==> config.mk <==
export PLATFORM = asap7
export DESIGN_NAME = addsub_serial
export DESIGN_NICKNAME = d
export VERILOG_FILES = /design/src/rtl/alu_pkg.sv /design/src/rtl/addsub_chunk.sv /design/src/rtl/addsub_serial.sv
export SDC_FILE = /design/constraint.sdc
export NUM_CORES = 1
export LEC_CHECK = 0
export BUFFER_PORTS_ARGS = -buffer_cell BUFx3_ASAP7_75t_R
export CAP_MARGIN = 20
export CORE_UTILIZATION = 43
export CORNER = BC
export CTS_CLUSTER_SIZE = 20
export DETAILED_ROUTE_END_ITERATION = 8
export PLACE_DENSITY = 0.68
export SYNTH_ARGS = -nofsm -noshare
export SYNTH_HDL_FRONTEND = slang
export SYNTH_SLANG_ARGS = --single-unit
==> constraint.sdc <==
# times in ps, capacitances in fF
create_clock -name clk -period 470 [get_ports clk]
set_input_delay 0 -clock clk [delete_from_list [all_inputs] [get_ports clk]]
set_output_delay 0 -clock clk [all_outputs]
set_load 1 [all_outputs]
==> src/rtl/alu_pkg.sv <==
// Shared ALU definitions: op encodings, FSM states, flag bundle.
// Also holds the operand-conditioning rules used by the serial adder.
package alu_pkg;

  localparam logic [1:0] OP_ADD = 2'b00;
  localparam logic [1:0] OP_SUB = 2'b01;
  localparam logic [1:0] OP_ADC = 2'b10;
  localparam logic [1:0] OP_SBC = 2'b11;

  typedef enum logic [1:0] {
    ST_IDLE = 2'd0,
    ST_BUSY = 2'd1,
    ST_DONE = 2'd2
  } state_e;

  typedef struct packed {
    logic carry;
    logic overflow;
    logic zero;
    logic negative;
  } flags_t;

  // Subtracting ops add the inverted second operand.
  function automatic logic op_inv_b(input logic [1:0] op);
    return (op == OP_SUB) || (op == OP_SBC);
  endfunction

  function automatic logic op_cin(
    input logic [1:0] op,
    input logic       carry_in
  );
    logic c;
    unique case (op)
      OP_ADD:  c = 1'b0;
      OP_SUB:  c = 1'b1;
      default: c = carry_in;
    endcase
    return c;
  endfunction

endpackage

==> src/rtl/addsub_chunk.sv <==
// CHUNK-bit ripple adder built from full-adder cells.
// Shared by every cycle of a serial add/subtract.
module addsub_chunk #(
  parameter int CHUNK = 4
) (
  input  logic [CHUNK-1:0] a_i,
  input  logic [CHUNK-1:0] b_i,
  input  logic             cin_i,
  output logic [CHUNK-1:0] sum_o,
  output logic             cout_o
);

  logic [CHUNK:0] c;

  assign c[0] = cin_i;

  for (genvar i = 0; i < CHUNK; i++) begin : g_fa
    assign sum_o[i] = a_i[i] ^ b_i[i] ^ c[i];
    assign c[i+1]   = (a_i[i] & b_i[i]) |
                      (c[i] & (a_i[i] ^ b_i[i]));
  end

  assign cout_o = c[CHUNK];

endmodule

==> src/rtl/addsub_serial.sv <==
// Chunk-serial add/subtract with carry chaining and NZCV-style flags.
// One CHUNK-bit adder is reused for NCHUNK cycles per operation.
module addsub_serial
  import alu_pkg::*;
#(
  parameter int WIDTH = 16,
  parameter int CHUNK = 4
) (
  input  logic             clk,
  input  logic             rst,
  input  logic             in_valid,
  output logic             in_ready,
  input  logic [WIDTH-1:0] a,
  input  logic [WIDTH-1:0] b,
  input  logic [1:0]       op,
  input  logic             carry_in,
  output logic             out_valid,
  input  logic             out_ready,
  output logic [WIDTH-1:0] result,
  output logic             carry,
  output logic             overflow,
  output logic             zero,
  output logic             negative
);

  localparam int NCHUNK = WIDTH / CHUNK;
  localparam int CW     = (NCHUNK > 1) ? $clog2(NCHUNK) : 1;

  if (WIDTH < 2 || CHUNK < 1 || (WIDTH % CHUNK) != 0) begin : g_bad_param
    $error("addsub_serial: WIDTH must be >= 2 and a multiple of CHUNK");
  end

  state_e           state_q, state_d;
  logic [CW-1:0]    cnt_q, cnt_d;
  logic [WIDTH-1:0] a_q, a_d;
  logic [WIDTH-1:0] b_q, b_d;
  logic             cy_q, cy_d;
  logic [WIDTH-1:0] res_q, res_d;
  flags_t           flg_q, flg_d;

  logic [CHUNK-1:0] ch_a, ch_b, ch_sum;
  logic             ch_cout;
  logic             load;
  logic             last;
  logic             msb_cin;

  assign in_ready  = (state_q == ST_IDLE) ||
                     ((state_q == ST_DONE) && out_ready);
  assign out_valid = (state_q == ST_DONE);
  assign load      = in_valid && in_ready;
  assign last      = (cnt_q == CW'(NCHUNK - 1));

  always_comb begin
    ch_a = '0;
    ch_b = '0;
    for (int i = 0; i < NCHUNK; i++) begin
      if (cnt_q == CW'(i)) begin
        ch_a = a_q[i*CHUNK +: CHUNK];
        ch_b = b_q[i*CHUNK +: CHUNK];
      end
    end
  end

  addsub_chunk #(
    .CHUNK(CHUNK)
  ) u_chunk (
    .a_i   (ch_a),
    .b_i   (ch_b),
    .cin_i (cy_q),
    .sum_o (ch_sum),
    .cout_o(ch_cout)
  );

  always_comb begin
    state_d = state_q;
    cnt_d   = cnt_q;
    a_d     = a_q;
    b_d     = b_q;
    cy_d    = cy_q;
    res_d   = res_q;
    flg_d   = flg_q;
    msb_cin = 1'b0;

    unique case (state_q)
      ST_IDLE: begin
        if (in_valid) state_d = ST_BUSY;
      end
      ST_BUSY: begin
        for (int i = 0; i < NCHUNK; i++) begin
          if (cnt_q == CW'(i)) res_d[i*CHUNK +: CHUNK] = ch_sum;
        end
        cy_d  = ch_cout;
        cnt_d = cnt_q + CW'(1);
        if (last) begin
          // Carry into the MSB recovered from the sum bit itself.
          msb_cin = a_q[WIDTH-1] ^ b_q[WIDTH-1] ^ res_d[WIDTH-1];
          flg_d.carry    = ch_cout;
          flg_d.overflow = msb_cin ^ ch_cout;
          flg_d.zero     = (res_d == '0);
          flg_d.negative = res_d[WIDTH-1];
          cnt_d   = '0;
          state_d = ST_DONE;
        end
      end
      ST_DONE: begin
        if (out_ready) state_d = in_valid ? ST_BUSY : ST_IDLE;
      end
      default: state_d = ST_IDLE;
    endcase

    if (load) begin
      a_d   = a;
      b_d   = op_inv_b(op) ? ~b : b;
      cy_d  = op_cin(op, carry_in);
      cnt_d = '0;
    end
  end

  always_ff @(posedge clk or posedge rst) begin
    if (rst) begin
      state_q <= ST_IDLE;
      cnt_q   <= '0;
      a_q     <= '0;
      b_q     <= '0;
      cy_q    <= 1'b0;
      res_q   <= '0;
      flg_q   <= '0;
    end else begin
      state_q <= state_d;
      cnt_q   <= cnt_d;
      a_q     <= a_d;
      b_q     <= b_d;
      cy_q    <= cy_d;
      res_q   <= res_d;
      flg_q   <= flg_d;
    end
  end

  assign result   = res_q;
  assign carry    = flg_q.carry;
  assign overflow = flg_q.overflow;
  assign zero     = flg_q.zero;
  assign negative = flg_q.negative;

endmodule

Word level (Yosys, flattened, before mapping)
Cells that the tools add are included.
{"block": "word_totals", "register_bits": 57, "wordCells": 84, "out_inout_bits": 22, "in_bits": 39}
{"block": "classes", "muxes": 28, "add_sub_neg": 1, "n_reduce_logical": 11, "bitwise": 24, "eq_ne": 10}
{"operator": "4-bit 2-to-1 mux", "count": 16}
{"operator": "16-bit zero test", "count": 1}
{"operator": "16-bit 2-to-1 mux", "count": 1}
{"operator": "16-bit NOT", "count": 1}
{"operator": "2-bit 2-to-1 mux", "count": 6}
{"operator": "1-bit XOR", "count": 11}
{"operator": "1-bit AND", "count": 8}
{"operator": "2-bit equality test (second input constant)", "count": 4}
{"operator": "2-bit by 1-bit equality test with 1-bit output (second input constant)", "count": 3}
{"operator": "2-bit zero test", "count": 3}
{"operator": "2-bit one-hot mux with 3 select lines", "count": 1}
{"operator": "2-bit inequality test (second input constant)", "count": 2}
{"operator": "1-bit OR", "count": 4}
{"operator": "1-bit 2-to-1 mux", "count": 3}
{"operator": "3-bit AND reduction", "count": 1}
{"operator": "2-bit by 1-bit adder with 2-bit output (second input constant)", "count": 1}
{"operator": "1-bit logical AND", "count": 2}
{"operator": "1-bit logical OR", "count": 2}
{"operator": "2-bit by 1-bit inequality test with 1-bit output (second input constant)", "count": 1}
{"operator": "1-bit one-hot mux with 2 select lines", "count": 1}
{"operator": "2-bit AND reduction", "count": 1}
{"operator": "2-bit nonzero test", "count": 1}

Logic depth before layout (Yosys ltp)
Gate-level depths: netlist of run 1.
{"block": "depth", "ltp_word": 17, "mapped_depth": 19, "mapped_depth_nobuf": 15}

Hierarchy
A second synthesis of run 1 with hierarchy kept.
{"block": "hier_totals", "cells_unflattened": 339, "area_unflattened_um2": 48.333}
{"mod": "addsub_serial", "area_per_inst_um2": 46.933, "cells_per_inst": 327, "seq_area_each_um2": 21.608, "n_inst": 1}
{"mod": "addsub_chunk", "area_per_inst_um2": 1.400, "cells_per_inst": 12, "seq_area_each_um2": 0.000, "n_inst": 1}

Worst setup path after synthesis of run 1
No wires, ideal clock.
{"block": "synth_timing", "kind": "register to register", "from": "reg cnt_q[0]", "to": "reg flg_q, in the netlist zero", "path_stages_with_launch": 20, "required_time_ps": 464.3, "n_path_buf": 4, "setup_time_ps": 5.7, "t_arrival_ps": 393.9, "synth_period_minus_slack_ps": 399.6, "slack_ps": 70.4, "cell_sequence": "DFFASRHQNx1 BUFx6f BUFx3 BUFx3 NAND2x1 OA211x2 AO21x1 FAx1 INVx1 FAx1 INVx1 FAx1 INVx1 FAx1 BUFx2 AND2x2 AO21x1 AND3x1 OA22x2 AO32x1"}
{"block": "synth_between", "elab_chain_cells": 16, "word_cells_on_any_way": 39, "cone_classes": "eq/ne (3); mux (16); bitwise (17); reduce/logical (3)"}
{"item": "start, declared", "line": "addsub_serial.sv:34", "rtl": "logic [CW-1:0] cnt_q, cnt_d;"}
{"item": "start signal, assigned", "line": "addsub_serial.sv:130", "rtl": "cnt_q <= cnt_d;"}
{"item": "2-bit zero test", "line": "addsub_serial.sv:57, addsub_serial.sv:90"}
{"item": "4-bit 2-to-1 mux (4 in a row)", "line": "addsub_serial.sv:57", "rtl": "if (cnt_q == CW'(i)) begin"}
{"item": "1-bit XOR", "line": "addsub_chunk.sv:18, addsub_chunk.sv:20"}
{"item": "1-bit AND", "line": "addsub_chunk.sv:20", "rtl": "(c[i] & (a_i[i] ^ b_i[i]));"}
{"item": "1-bit OR", "line": "addsub_chunk.sv:19", "rtl": "assign c[i+1] = (a_i[i] & b_i[i]) |"}
{"item": "1-bit AND", "line": "addsub_chunk.sv:20"}
{"item": "1-bit OR", "line": "addsub_chunk.sv:19"}
{"item": "1-bit AND", "line": "addsub_chunk.sv:20"}
{"item": "1-bit OR", "line": "addsub_chunk.sv:19"}
{"item": "1-bit XOR", "line": "addsub_chunk.sv:18", "rtl": "assign sum_o[i] = a_i[i] ^ b_i[i] ^ c[i];"}
{"item": "4-bit 2-to-1 mux", "line": "addsub_serial.sv:90", "rtl": "if (cnt_q == CW'(i)) res_d[i*CHUNK +: CHUNK] = ch_sum;"}
{"item": "4-bit 2-to-1 mux", "line": "addsub_serial.sv:84", "rtl": "unique case (state_q)"}
{"item": "16-bit zero test", "line": "addsub_serial.sv:99", "rtl": "flg_d.zero = (res_d == '0);"}
{"item": "end signal, assigned", "line": "addsub_serial.sv:135", "rtl": "flg_q <= flg_d;"}
{"item": "end, declared", "line": "addsub_serial.sv:39", "rtl": "flags_t flg_q, flg_d;"}
Several ways; a longest one is shown, not always the timed one. The select of a mux whose other input is x is not followed.
A chain may end at the register's enable or synchronous reset.

Worst setup path in the final report of run 1
Same ends and word-level chain as after synthesis.

==> results.md, run 1 <==
- The total wire length is 986 µm.
- The cell that appears most often on the critical path is FAx1.
- For the finished layout, the period the worst path requires is 397 ps.
- The number of sinks on the clock net is 57.
- The critical path class is flop to flop.
- After synthesis, the cell types taking the most area are DFFASRHQNx1 44%, OA21x2 10%, NAND2x1 9.0%.
- At the end of routability-driven placement, the weighted congestion stood at 0.539.
- The synthesized cell area is 48.6 µm².
- Setup repair after global routing left no endpoint under its margin.
- The number of setup buffers added after CTS is 0.
- The register area share after synthesis is 44.4%.
- Clock tree synthesis inserted a total of 9 buffers.
- From synthesis to final layout, the design area changed by 37.3%.
- The largest fanout on the critical path is 32.
- The detailed-route DRC error count is 0.
- The dominant delay contributor by cell family on the critical path is compound AO/OA/AOI/OAI gates.
- The setup total negative slack is 0 ps.
- The number of placement rows is 39.
- Headroom to the max-slew limit came out at 41.5%.
- TritonCTS built the clock tree.
- Dividing the detail-routed wire length by the instance count gives 1.54 µm.
- The worst-case clock buffer depth is 2.
- The number of buffers and inverters on the critical path is 5.
- The cell at the root of the clock tree is BUFx2.
- The tool flagged a number of max-cap violations equal to 0.
- The HPWL after detailed placement is 678 µm.
- In the post-route analysis, the smallest setup slack over all paths is 73.3 ps.
- The synthesized instance count is 343.
- The H-tree depth is 3.
- The source-to-sink clock delay at the later pin of the worst-skew pair is 45 ps.
- Clock skew on the completed layout was measured at 3.78 ps.
- The overall global routing resource usage is 7.84%.
- Cells fill 59.9% of the core in the end.
- For this block, the via count after detailed routing is 3667.
- For this run, the number of Yosys warnings is 1.
- The number of I/O port buffers is 60.
- The maximum number of pins on one net before global-route repair is 61.
- The largest stage delay on the critical path is 60 ps.
- In this run the worst hold path is classified as input pin to async pin.
- The top-area cell type share of the netlist area is 44.4%.
- The via count of the first global-routing pass is 3514.
- The worst slack at placement is 75.5 ps.
- The launching element type of the critical path is a flop.
- In this run the remaining antenna-violating nets after routing total 0.
- Leaving out fill and tap cells, the most frequent cell in the layout is BUFx2.
- The first global-routing pass estimated 1630 µm of wire.
- The worst setup path is captured at a flop.
- The per-cell via count in the routed design is 5.71.
- In this run the horizontal extent of the chip is 12.6 µm.
- The clock-pin slew reported for the worst setup and hold paths after clock tree synthesis is 20 ps.
- The share of cells above drive strength 1 is 53.5%.
- Of the available clock period, the critical path in the final layout requires 84.4%.
- For this configuration, the core starts out at a cell density of 43.6%.
- The register bit count reported by yosys is 57.
- After synthesis, the netlist uses 27 different library cells.
- The most area-hungry cell type in the Yosys netlist is DFFASRHQNx1.
- The maximum clock rate is 2520 MHz.
- The data arrival time at the worst-slack endpoint is 437 ps.
- The top cell types in the final layout, fill and taps aside, are 116 x BUFx2, 67 x BUFx3, 57 x DFFASRHQNx1, 57 x TIEHIx1.
- The total power per unit cell area is 23500 nW/µm².
- The flow ran to the end, and the final reports show no timing, DRC or antenna violations.
- Setup violations remaining at the end of the flow were counted as 0.
- The repair_antennas step left the layout with diodes totalling 0.
- After floorplanning, the core was sized to cover 111 µm².
- The die is 12.6 µm tall.
- The overall die area is 160 µm².
- Data on the critical path is required at its endpoint by 510 ps.
- In the final design database the tool counted 602 nets.
- The remaining global-route overflow is 0.
- The I/O pin count is 61.
- The largest vdd supply drop is 10900 µV.
- The critical path goes through BUFx6f -> NAND2x1 -> OA211x2 -> AO21x1 -> FAx1 -> INVx1 -> FAx1 -> INVx1 -> FAx1 -> INVx1 -> FAx1 -> BUFx3 -> AND2x2 -> AO21x1 -> AND3x1 -> OA22x2 -> AO32x1.
- The final count of pins violating max slew is 0.
- The slowest stage of the critical path is the DFFASRHQNx1 cell.
- In this run the static leakage power is 36.4 nW.
- For the pin with the worst max-slew slack, the measured transition is 187 ps.
- After the first detailed-routing iteration, the DRC count stood at 48.
- The number of iterations in the first detailed-routing pass is 3.
- The count of final hold-check violations came to 0.
- The power after layout is 0.00157 W.
- A synthesized cell averages 0.142 µm².
report_power, final:
part           leakage, nW  switching, W  internal [W]
Sequential            6.94     0.0000734      0.000325
Clock                 1.47     0.0000652     0.0000923
Combinational         28.0      0.000467      0.000546
Total                 36.4      0.000605      0.000963
stage by stage:
step                area (µm²)  cells  hold WS [ps]
global route              66.8    642         0.110
floorplan                 51.1    399          4.88
CTS                       66.0    632        0.0423
detailed placement        57.3    521          15.6
finish                    66.8    642          1.89
global placement          57.3    521          15.4
Yosys cell counts:
cell type and n:
DFFASRHQNx1 57, NAND2x1 50, OA21x2 50, INVx1 38
AO21x1 27, AND2x2 17, XOR2x2 17, BUFx2 15
OR2x2 11, AND3x1 10, OA211x2 10, OAI21x1 8
AO32x1 5, BUFx3 5, FAx1 4, AND4x1 3
BUFx6f 3, XNOR2x2 3, AOI21x1 2, AO211x2 1
BUFx4f 1, INVx2 1, NAND2x2 1, NOR2x1 1
NOR2x2 1, OA22x2 1, TIEHIx1 1
state kept, by name, summed over array words and instances (netlist names):
register and cells:
a_q 16, b_q 16, result 16, cnt_q 2
state_q 2, carry 1, cy_q 1, negative 1
overflow 1, zero 1
layout make-up:
cell class                      instances  area (µm²)
Clock buffer                           16        1.85
Multi-Input combinational cell        222        23.2
Sequential cell                        57        21.6
Inverter                               39        1.72
Timing Repair Buffer                  173        13.7
Fill cell                             568        44.7
Tie cell                               57        2.49
Tap cell                               78        2.27
kinds of logic after synthesis:
family,count (synthesis),share of synthesized area (%)
fa+ha+maj,4,1.68
flops,57,44.4
other cells,1,0.0900
compound gates,104,22.1
buf+inv,63,7.83
simple gates,94,17.2
xor+xnor,20,6.60
path summary, 6_finish.rpt:
path,depth (start not counted),slack [ps],start,end
min in group clk,3,3,op[0],b_q[5]$_DFFE_PP0P_
worst min register to register,1,39,negative$_DFFE_PP0P_,negative$_DFFE_PP0P_
worst min-delay path,5,2,rst,result[11]$_DFFE_PP0P_
worst max-delay path,17,73,cnt_q[0]$_DFFE_PP0P_,zero$_DFFE_PP0P_
worst max register to register,17,73,cnt_q[0]$_DFFE_PP0P_,zero$_DFFE_PP0P_
max in group asynchronous,6,389,rst,overflow$_DFFE_PP0P_
what timing repair did:
item / 4_1_cts / 5_1_grt
hold buffers: 95 / 10
hold endpoints to repair: 50 / 10
gates resized for setup: 0 / 0
metal layers:
metal  up-vias  routed length, µm  GRT usage (%)
M1        1477                  -              -
M2        1948                373           17.7
M3         198                497           15.5
M4          44                 80           2.42
M5           0                 34           2.83
M6           0                  0              0
M7           -                  0              0
worst register-to-register path, delay by kind of cell (launching register included):
family	cells	stage delay, ps
AO/OA/AOI/OAI	5	101
flip-flops	1	60
AND/OR/NAND/NOR	3	41
adder cells (fa/ha/maj)	4	101
buffers and inverters	5	90
Note: power is estimated with default switching activity, not from simulation.
==> run 2, diff against run 1 <==
--- a/config.mk
+++ b/config.mk
@@ -11,7 +11,7 @@
 export CORNER = BC
 export CTS_CLUSTER_SIZE = 20
 export DETAILED_ROUTE_END_ITERATION = 8
-export PLACE_DENSITY = 0.68
+export PLACE_DENSITY = 0.7
 export SYNTH_ARGS = -nofsm -noshare
 export SYNTH_HDL_FRONTEND = slang
 export SYNTH_SLANG_ARGS = --single-unit
==> constraint.sdc (replaced) <==
# times in ps, capacitances in fF
create_clock -name clk -period 345 [get_ports clk]
set_input_delay 0 -clock clk [delete_from_list [all_inputs] [get_ports clk]]
set_output_delay 0 -clock clk [all_outputs]
set_load 1 [all_outputs]
==> results.md, run 2 (synthesized netlist as in run 1, its figures left out) <==
- The flow ran to the end, but the final reports show violations.
- The checks that failed: setup timing.
- The most critical setup path has its endpoint at zero$_DFFE_PP0P_.
- The largest vdd supply drop is 12400 µV.
- The number of I/O port buffers is 60.
- The source-to-sink clock delay at the later pin of the worst-skew pair is 46 ps.
- The area of the core is 111 µm².
- The area of all sequential standard cells is 21.6 µm².
- By instance count, the cell type seen most on the critical path is FAx1.
- The largest stage delay on the critical path is 49 ps.
- TritonCTS built the clock tree.
- The die outline width is 12.6 µm.
- The final count of pins violating max slew is 0.
- The first global-routing pass estimated 1730 µm of wire.
- The I/O pin count is 61.
- For this run, the post-layout net count is 611.
- The data required time at the worst endpoint is 377 ps.
- The vertical die dimension is 12.6 µm.
- The number of max-cap violations is 0.
- The congestion estimate from routability-driven global placement came to 0.552.
- For this block, the routed nets add up to 1040 µm of wire.
- Power spread over the standard cell area amounts to 33000 nW/µm².
- STA classifies the critical path startpoint as a flop.
- The worst setup path is captured at a flop.
- The end of the worst register-to-register path is zero$_DFFE_PP0P_.
- The cell total after placement is 529.
- For this design the static power due to leakage is 37.5 nW.
- The tightest min-delay check is of the input pin to flop type.
- The overall global routing resource usage is 8.28%.
- The overall die area is 160 µm².
- The maximum number of pins on one net before global-route repair is 58.
- Setup repair after global routing could not meet its margin everywhere.
- The via count of the first global-routing pass is 3788.
- The number of buffers and inverters on the critical path is 5.
- Leaving out fill and tap cells, the most frequent cell in the layout is BUFx2.
- Data arrives at the worst endpoint at 387 ps.
- Of all nets on the critical path, the largest fanout is 11.
- The shortest period the worst path allows is 355 ps.
- The critical path depth is 16.
- In the layout the commonest cells are 113 x BUFx2, 75 x BUFx3, 57 x DFFASRHQNx1, 57 x TIEHIx1, 50 x OA21x2.
- In the routed design, unresolved DRC markers number 0.
- The critical path class is flop to flop.
- Once routing completed, OpenROAD measured the worst setup slack at -10.0 ps.
- The wire length per cell is 1.59 µm.
- The transition at the pin with the smallest max-transition slack is 159 ps.
- The final route contains 3849 vias.
- The floorplan has 39 rows.
- The power after layout is 0.00224 W.
- Counting the buffers created by CTS gives 9.
- The starting utilization of the core area is 43.6%.
- The H-tree depth is 3.
- The number of sinks on the clock net is 57.
- Summed over all layers, the global routing overflow is 0.
- For the final database, setup skew stands at 3.88 ps.
- The area of combinational cells with multiple inputs is 23.2 µm².
- The count of final hold-check violations was 0.
- The cell at the root of the clock tree is BUFx2.
- The slowest stage of the critical path belongs to the cell DFFASRHQNx1.
- The clock passes through at most 2 buffers.
- Once placement finished, the instance area stood at 58.0 µm².
- The share of the cycle needed by the critical path after routing is 103%.
- After legalization and detailed placement, the total HPWL measured 697 µm.
- Before antenna repair, the detailed router went through 3 iterations.
- Counting cells, the worst reg-to-reg path comes to 16.
- The number of non-filler instances in the completed layout is 651.
- The minimum setup slack among reg-to-reg paths is -10 ps.
- After clock tree synthesis, the clock-pin slew on the worst setup and hold paths is 25 ps.
- Dividing the detail-routed via count by the number of cells gives 5.91.
- The area growth from synthesis to layout is 39.5%.
- The number of antenna diodes in the final layout is 0.
- The number of DRC violations after detailed-routing iteration 0 is 88.
- The cell family contributing the most delay on the critical path is compound AO/OA/AOI/OAI gates.
- The relative slew slack is 50.4%.
- The fill cell instance count of the final layout is 599.
- Based on the critical path, the design can be clocked at up to 2820 MHz.
- The worst hold path was traced through 3 stages.
- The antenna violation net count after detailed routing is 0.
- The setup-violating endpoint count in the final report is 1.
- The most critical setup path has its startpoint at cnt_q[0]$_DFFE_PP0P_.
- The worst hold margin is 2.14 ps.
- The worst register-to-register path begins at cnt_q[0]$_DFFE_PP0P_.
- The signal on the critical path passes through BUFx6f -> NAND2x2 -> OA211x2 -> AO21x1 -> FAx1 -> INVx1 -> FAx1 -> INVx1 -> FAx1 -> INVx1 -> FAx1 -> BUFx3 -> AND4x1 -> AND4x1 -> OA211x2 -> AO32x1.
- The share of cells above drive strength 1 is 54.5%.
- The finished layout cell area is 67.8 µm².
==> run 2: layout make-up <==
type | instances | area share, %
clock buffer | 14 | 2.60
clock inverter | 2 | 0.236
inverter | 39 | 2.54
multi-input combinational | 222 | 34.2
sequential | 57 | 31.9
tap | 78 | 3.35
tie | 57 | 3.68
timing repair buffer | 182 | 21.5
==> run 2: how the worst min path moves through the flow <==
stage / from / to / slack [ps]
final: op[0] / b_q[9]$_DFFE_PP0P_ / 2
after global routing: a[7] / a_q[7]$_DFFE_PP0P_ / 0.2
after CTS: a[12] / a_q[12]$_DFFE_PP0P_ / 0.1
after detailed placement: a[5] / a_q[5]$_DFFE_PP0P_ / 16
after global placement: a[1] / a_q[1]$_DFFE_PP0P_ / 15
after floorplan: a[12] / a_q[12]$_DFFE_PP0P_ / 5
==> run 2: tightest hold or removal path: stages <==
cell	delay, ps
BUFx3	22
XOR2x2	23
OA21x2	15
==> run 2: per-stage QoR <==
stage          worst slack, ps  utilization, %  TNS (ps)
3_3_place_gp             0.384            52.1         0
4_1_cts                  -10.2            60.4     -10.2
3_5_place_dp             -5.30            52.1     -5.30
2_1_floorplan            -26.6               -     -42.7
5_1_grt                  -18.9            60.9     -25.9
6_report                 -10.0            60.9     -10.0
==> run 2: power breakdown <==
| group | switching, W | internal (W) | total (W) |
|---|---|---|---|
| Clock | 0.0000975 | 0.000128 | 0.000226 |
| Sequential | 0.0000969 | 0.000443 | 0.000540 |
| Combinational | 0.000664 | 0.000810 | 0.00147 |
==> run 2: what timing repair did <==
item / 4_1_cts / 5_1_grt
gates resized for setup: 0 / 1
hold buffers: 101 / 3
setup endpoints to repair: 1 / 2
hold endpoints to repair: 91 / 4
setup buffers: 0 / 2
==> run 2: metal layers <==
metal | GRT usage, % | vias to the layer above | wire length [µm]
M7 | 0 | - | 0
M6 | 0 | 0 | 0
M5 | 2.50 | 0 | 29
M4 | 2.66 | 42 | 74
M3 | 17.7 | 211 | 552
M2 | 17.5 | 2101 | 380
M1 | - | 1495 | -
==> run 3, diff against run 2 <==
--- a/config.mk
+++ b/config.mk
@@ -5,8 +5,9 @@
 export SDC_FILE = /design/constraint.sdc
 export NUM_CORES = 1
 export LEC_CHECK = 0
-export BUFFER_PORTS_ARGS = -buffer_cell BUFx3_ASAP7_75t_R
+export BUFFER_PORTS_ARGS = -buffer_cell BUFx2_ASAP7_75t_R
 export CAP_MARGIN = 20
+export CORE_MARGIN = 1
 export CORE_UTILIZATION = 43
 export CORNER = BC
 export CTS_CLUSTER_SIZE = 20
==> results.md, run 3 (synthesized netlist as in run 1, its figures left out) <==
- The run finished, with violations left.
- The final reports fail on setup timing.
- The net count of the finished layout is 613.
- After detailed routing, the average wire length per cell comes to 1.62 µm.
- The worst register-to-register path begins at cnt_q[0]$_DFFE_PP0P_.
- Clock-pin slew was measured on the worst setup and hold paths at 22 ps.
- The dominant delay contributor by cell family on the critical path is compound AO/OA/AOI/OAI gates.
- The number of sinks on the clock net is 57.
- Walking the worst path, the cells encountered are BUFx6f -> NAND2x2 -> OA211x2 -> AO21x1 -> FAx1 -> INVx1 -> FAx1 -> INVx1 -> FAx1 -> INVx1 -> FAx1 -> BUFx3 -> AND4x1 -> AND4x1 -> OA211x2 -> AO32x1.
- By instance count, the cell type seen most on the critical path is FAx1.
- The starting utilization of the core area is 43.6%.
- In this run the worst setup path begins at cnt_q[0]$_DFFE_PP0P_.
- From synthesis to final layout, the design area changed by 38.1%.
- For the finished layout, the period the worst path requires is 354 ps.
- The final count of pins violating max slew is 0.
- The first global-routing pass estimated 1690 µm of wire.
- The placed instances occupy a cell area of 57.2 µm².
- The floorplan step set the die height to 12.6 µm.
- The number of DRC violations after detailed-routing iteration 0 is 109.
- By startpoint and endpoint, the worst setup path is classified as flop to flop.
- The via count of the first global-routing pass is 3598.
- The repair_antennas step left the layout with diodes totalling 0.
- At the pin with the least slew margin, the transition time is 144 ps.
- The total leakage power is 36.2 nW.
- The HPWL after detailed placement is 706 µm.
- The CTS tree is done.
- The H-tree depth is 3.
- The library cell used most frequently in the layout, excluding fill and tap cells, is BUFx2.
- In this run the tightest slew margin relative to its limit is 55.1%.
- The finished layout cell area is 67.2 µm².
- The worst setup path is captured at a flop.
- The die outline width is 12.6 µm.
- The count of final hold-check violations was 0.
- The largest fanout on the critical path is 10.
- VDD sags by at most 12600 µV.
- The detailed-route DRC error count is 0.
- On the worst path, the slowest cell contributes a delay of 49 ps.
- Setup repair after global routing could not meet its margin everywhere.
- The maximum number of pins on one net before global-route repair is 58.
- The worst setup slack after layout is -9.29 ps.
- The data arrival time at the worst-slack endpoint is 386 ps.
- Cells with a size suffix above 1 make up 54.6% of the layout.
- The worst hold path terminates at a_q[2]$_DFFE_PP0P_.
- The remaining global-route overflow is 0.
- Dividing the detail-routed via count by the number of cells gives 5.83.
- The maximum clock rate is 2820 MHz.
- Data on the critical path is required at its endpoint by 377 ps.
- The die covers 160 µm².
- The setup-violating endpoint count in the final report is 2.
- Global routing consumed, over all layers together, 8.18% of the routing resources.
- The tree is rooted in a BUFx2.
- The class of the tightest hold or removal check is input pin to flop.
- Along the worst hold path, the cell count comes to 5.
- The total vias in the final route is 3804.
- The number of cells on the worst reg-to-reg path is 16.
- 61 I/O pins were placed.
- Clock skew on the completed layout was measured at 3.72 ps.
- After floorplanning, the core was sized to cover 111 µm².
- Counting the buffers created by CTS gives 9.
- After routing, the total negative slack on setup checks comes to -15.1 ps.
- The critical path contains buffers and inverters numbering 5 combined.
- The routability congestion estimate from global placement is 0.539.
- In the layout the commonest cells are 174 x BUFx2, 57 x DFFASRHQNx1, 57 x TIEHIx1.
- The number of I/O port buffers is 60.
- The startpoint of the most critical hold path is a[2].
- In this run the critical register-to-register path is captured at zero$_DFFE_PP0P_.
- The detail route stage leaves a number of antenna-violating nets equal to 0.
- The source-to-sink clock delay at the later pin of the worst-skew pair is 46 ps.
- Setup slack on the worst reg-to-reg path comes out at -9 ps.
- The worst-case clock buffer depth is 2.
- The number of iterations in the first detailed-routing pass is 4.
- Max-cap violations in this run came to 0.
- For this design the ratio of total power to cell area is 33400 nW/µm².
- STA classifies the critical path startpoint as a flop.
- The cell with the largest stage delay on the worst path is DFFASRHQNx1.
- The worst path uses 103% of the clock period.
- The number of placement rows is 39.
- The total wire length is 1060 µm.
-- run 3: cell count changes in the layout (fill, tap and decap cells not counted) --
cell / delta
BUFx3: -59
BUFx2: +61
BUFx12: +1
INVx3: +1
BUFx8: -1
INVx4: -1
-- run 3: worst reg2reg max path: stages (launching register included) --
cell         delay (ps)
DFFASRHQNx1          49
BUFx6f               19
NAND2x2               7
OA211x2              26
AO21x1               21
FAx1                 19
INVx1                12
FAx1                 17
INVx1                12
FAx1                 17
INVx1                12
FAx1                 29
BUFx3                20
AND4x1               23
AND4x1               22
OA211x2              19
AO32x1               17
-- run 3: what timing repair did --
item                                    CTS  global route
endpoints found under the setup margin    2             2
gates resized for setup                   1             0
hold endpoints to repair                 91            10
setup buffers                             2             1
hold buffers                             95            10
pin swaps                                 1             1
gates cloned                              0             0
-- run 3: routing by layer --
layer,routed length (µm),vias up,track usage [%]
M3,574,211,17.2
M1,-,1499,-
M7,0,-,0
M2,379,2055,17.7
M4,75,39,2.32
M6,0,0,0
M5,31,0,2.78
-- run 3: area by class of cell --
| class | count | area (µm²) |
|---|---|---|
| Timing Repair Buffer | 184 | 13.9 |
| Fill cell | 625 | 44.3 |
| Clock inverter | 2 | 0.146 |
| Inverter | 39 | 1.72 |
| Tap cell | 78 | 2.27 |
| Sequential cell | 57 | 21.6 |
| Multi-Input combinational cell | 222 | 23.2 |
| Clock buffer | 14 | 1.82 |
| Tie cell | 57 | 2.49 |
-- run 3: stage by stage --
step	cells	util (%)	setup WS (ps)	total power, W	hold WS, ps
finish	653	60.3	-9.29	0.00224	2.89
global route	653	60.3	-21.4	0.00232	0.111
CTS	642	59.5	-10.9	0.00224	0.382
detailed placement	529	51.3	-7.11	0.00193	16.4
global placement	529	51.3	0.458	0.00192	16.3
floorplan	399	-	-26.6	0.00170	4.88
-- run 3: worst max path at each step --
stage / cells after the start / to
after global placement: 16 / zero$_DFFE_PP0P_
after CTS: 16 / zero$_DFFE_PP0P_
after detailed placement: 16 / zero$_DFFE_PP0P_
after floorplan: 19 / zero$_DFFE_PP0P_
after global routing: 16 / zero$_DFFE_PP0P_
final: 16 / zero$_DFFE_PP0P_
-- run 3: where the power goes --
group | internal [W] | leakage, nW | total, W | switching (W)
Sequential | 0.000443 | 6.94 | 0.000541 | 0.0000986
Clock | 0.000135 | 1.63 | 0.000233 | 0.0000978
Combinational | 0.000807 | 27.7 | 0.00147 | 0.000663
Total | 0.00138 | 36.2 | 0.00224 | 0.000859
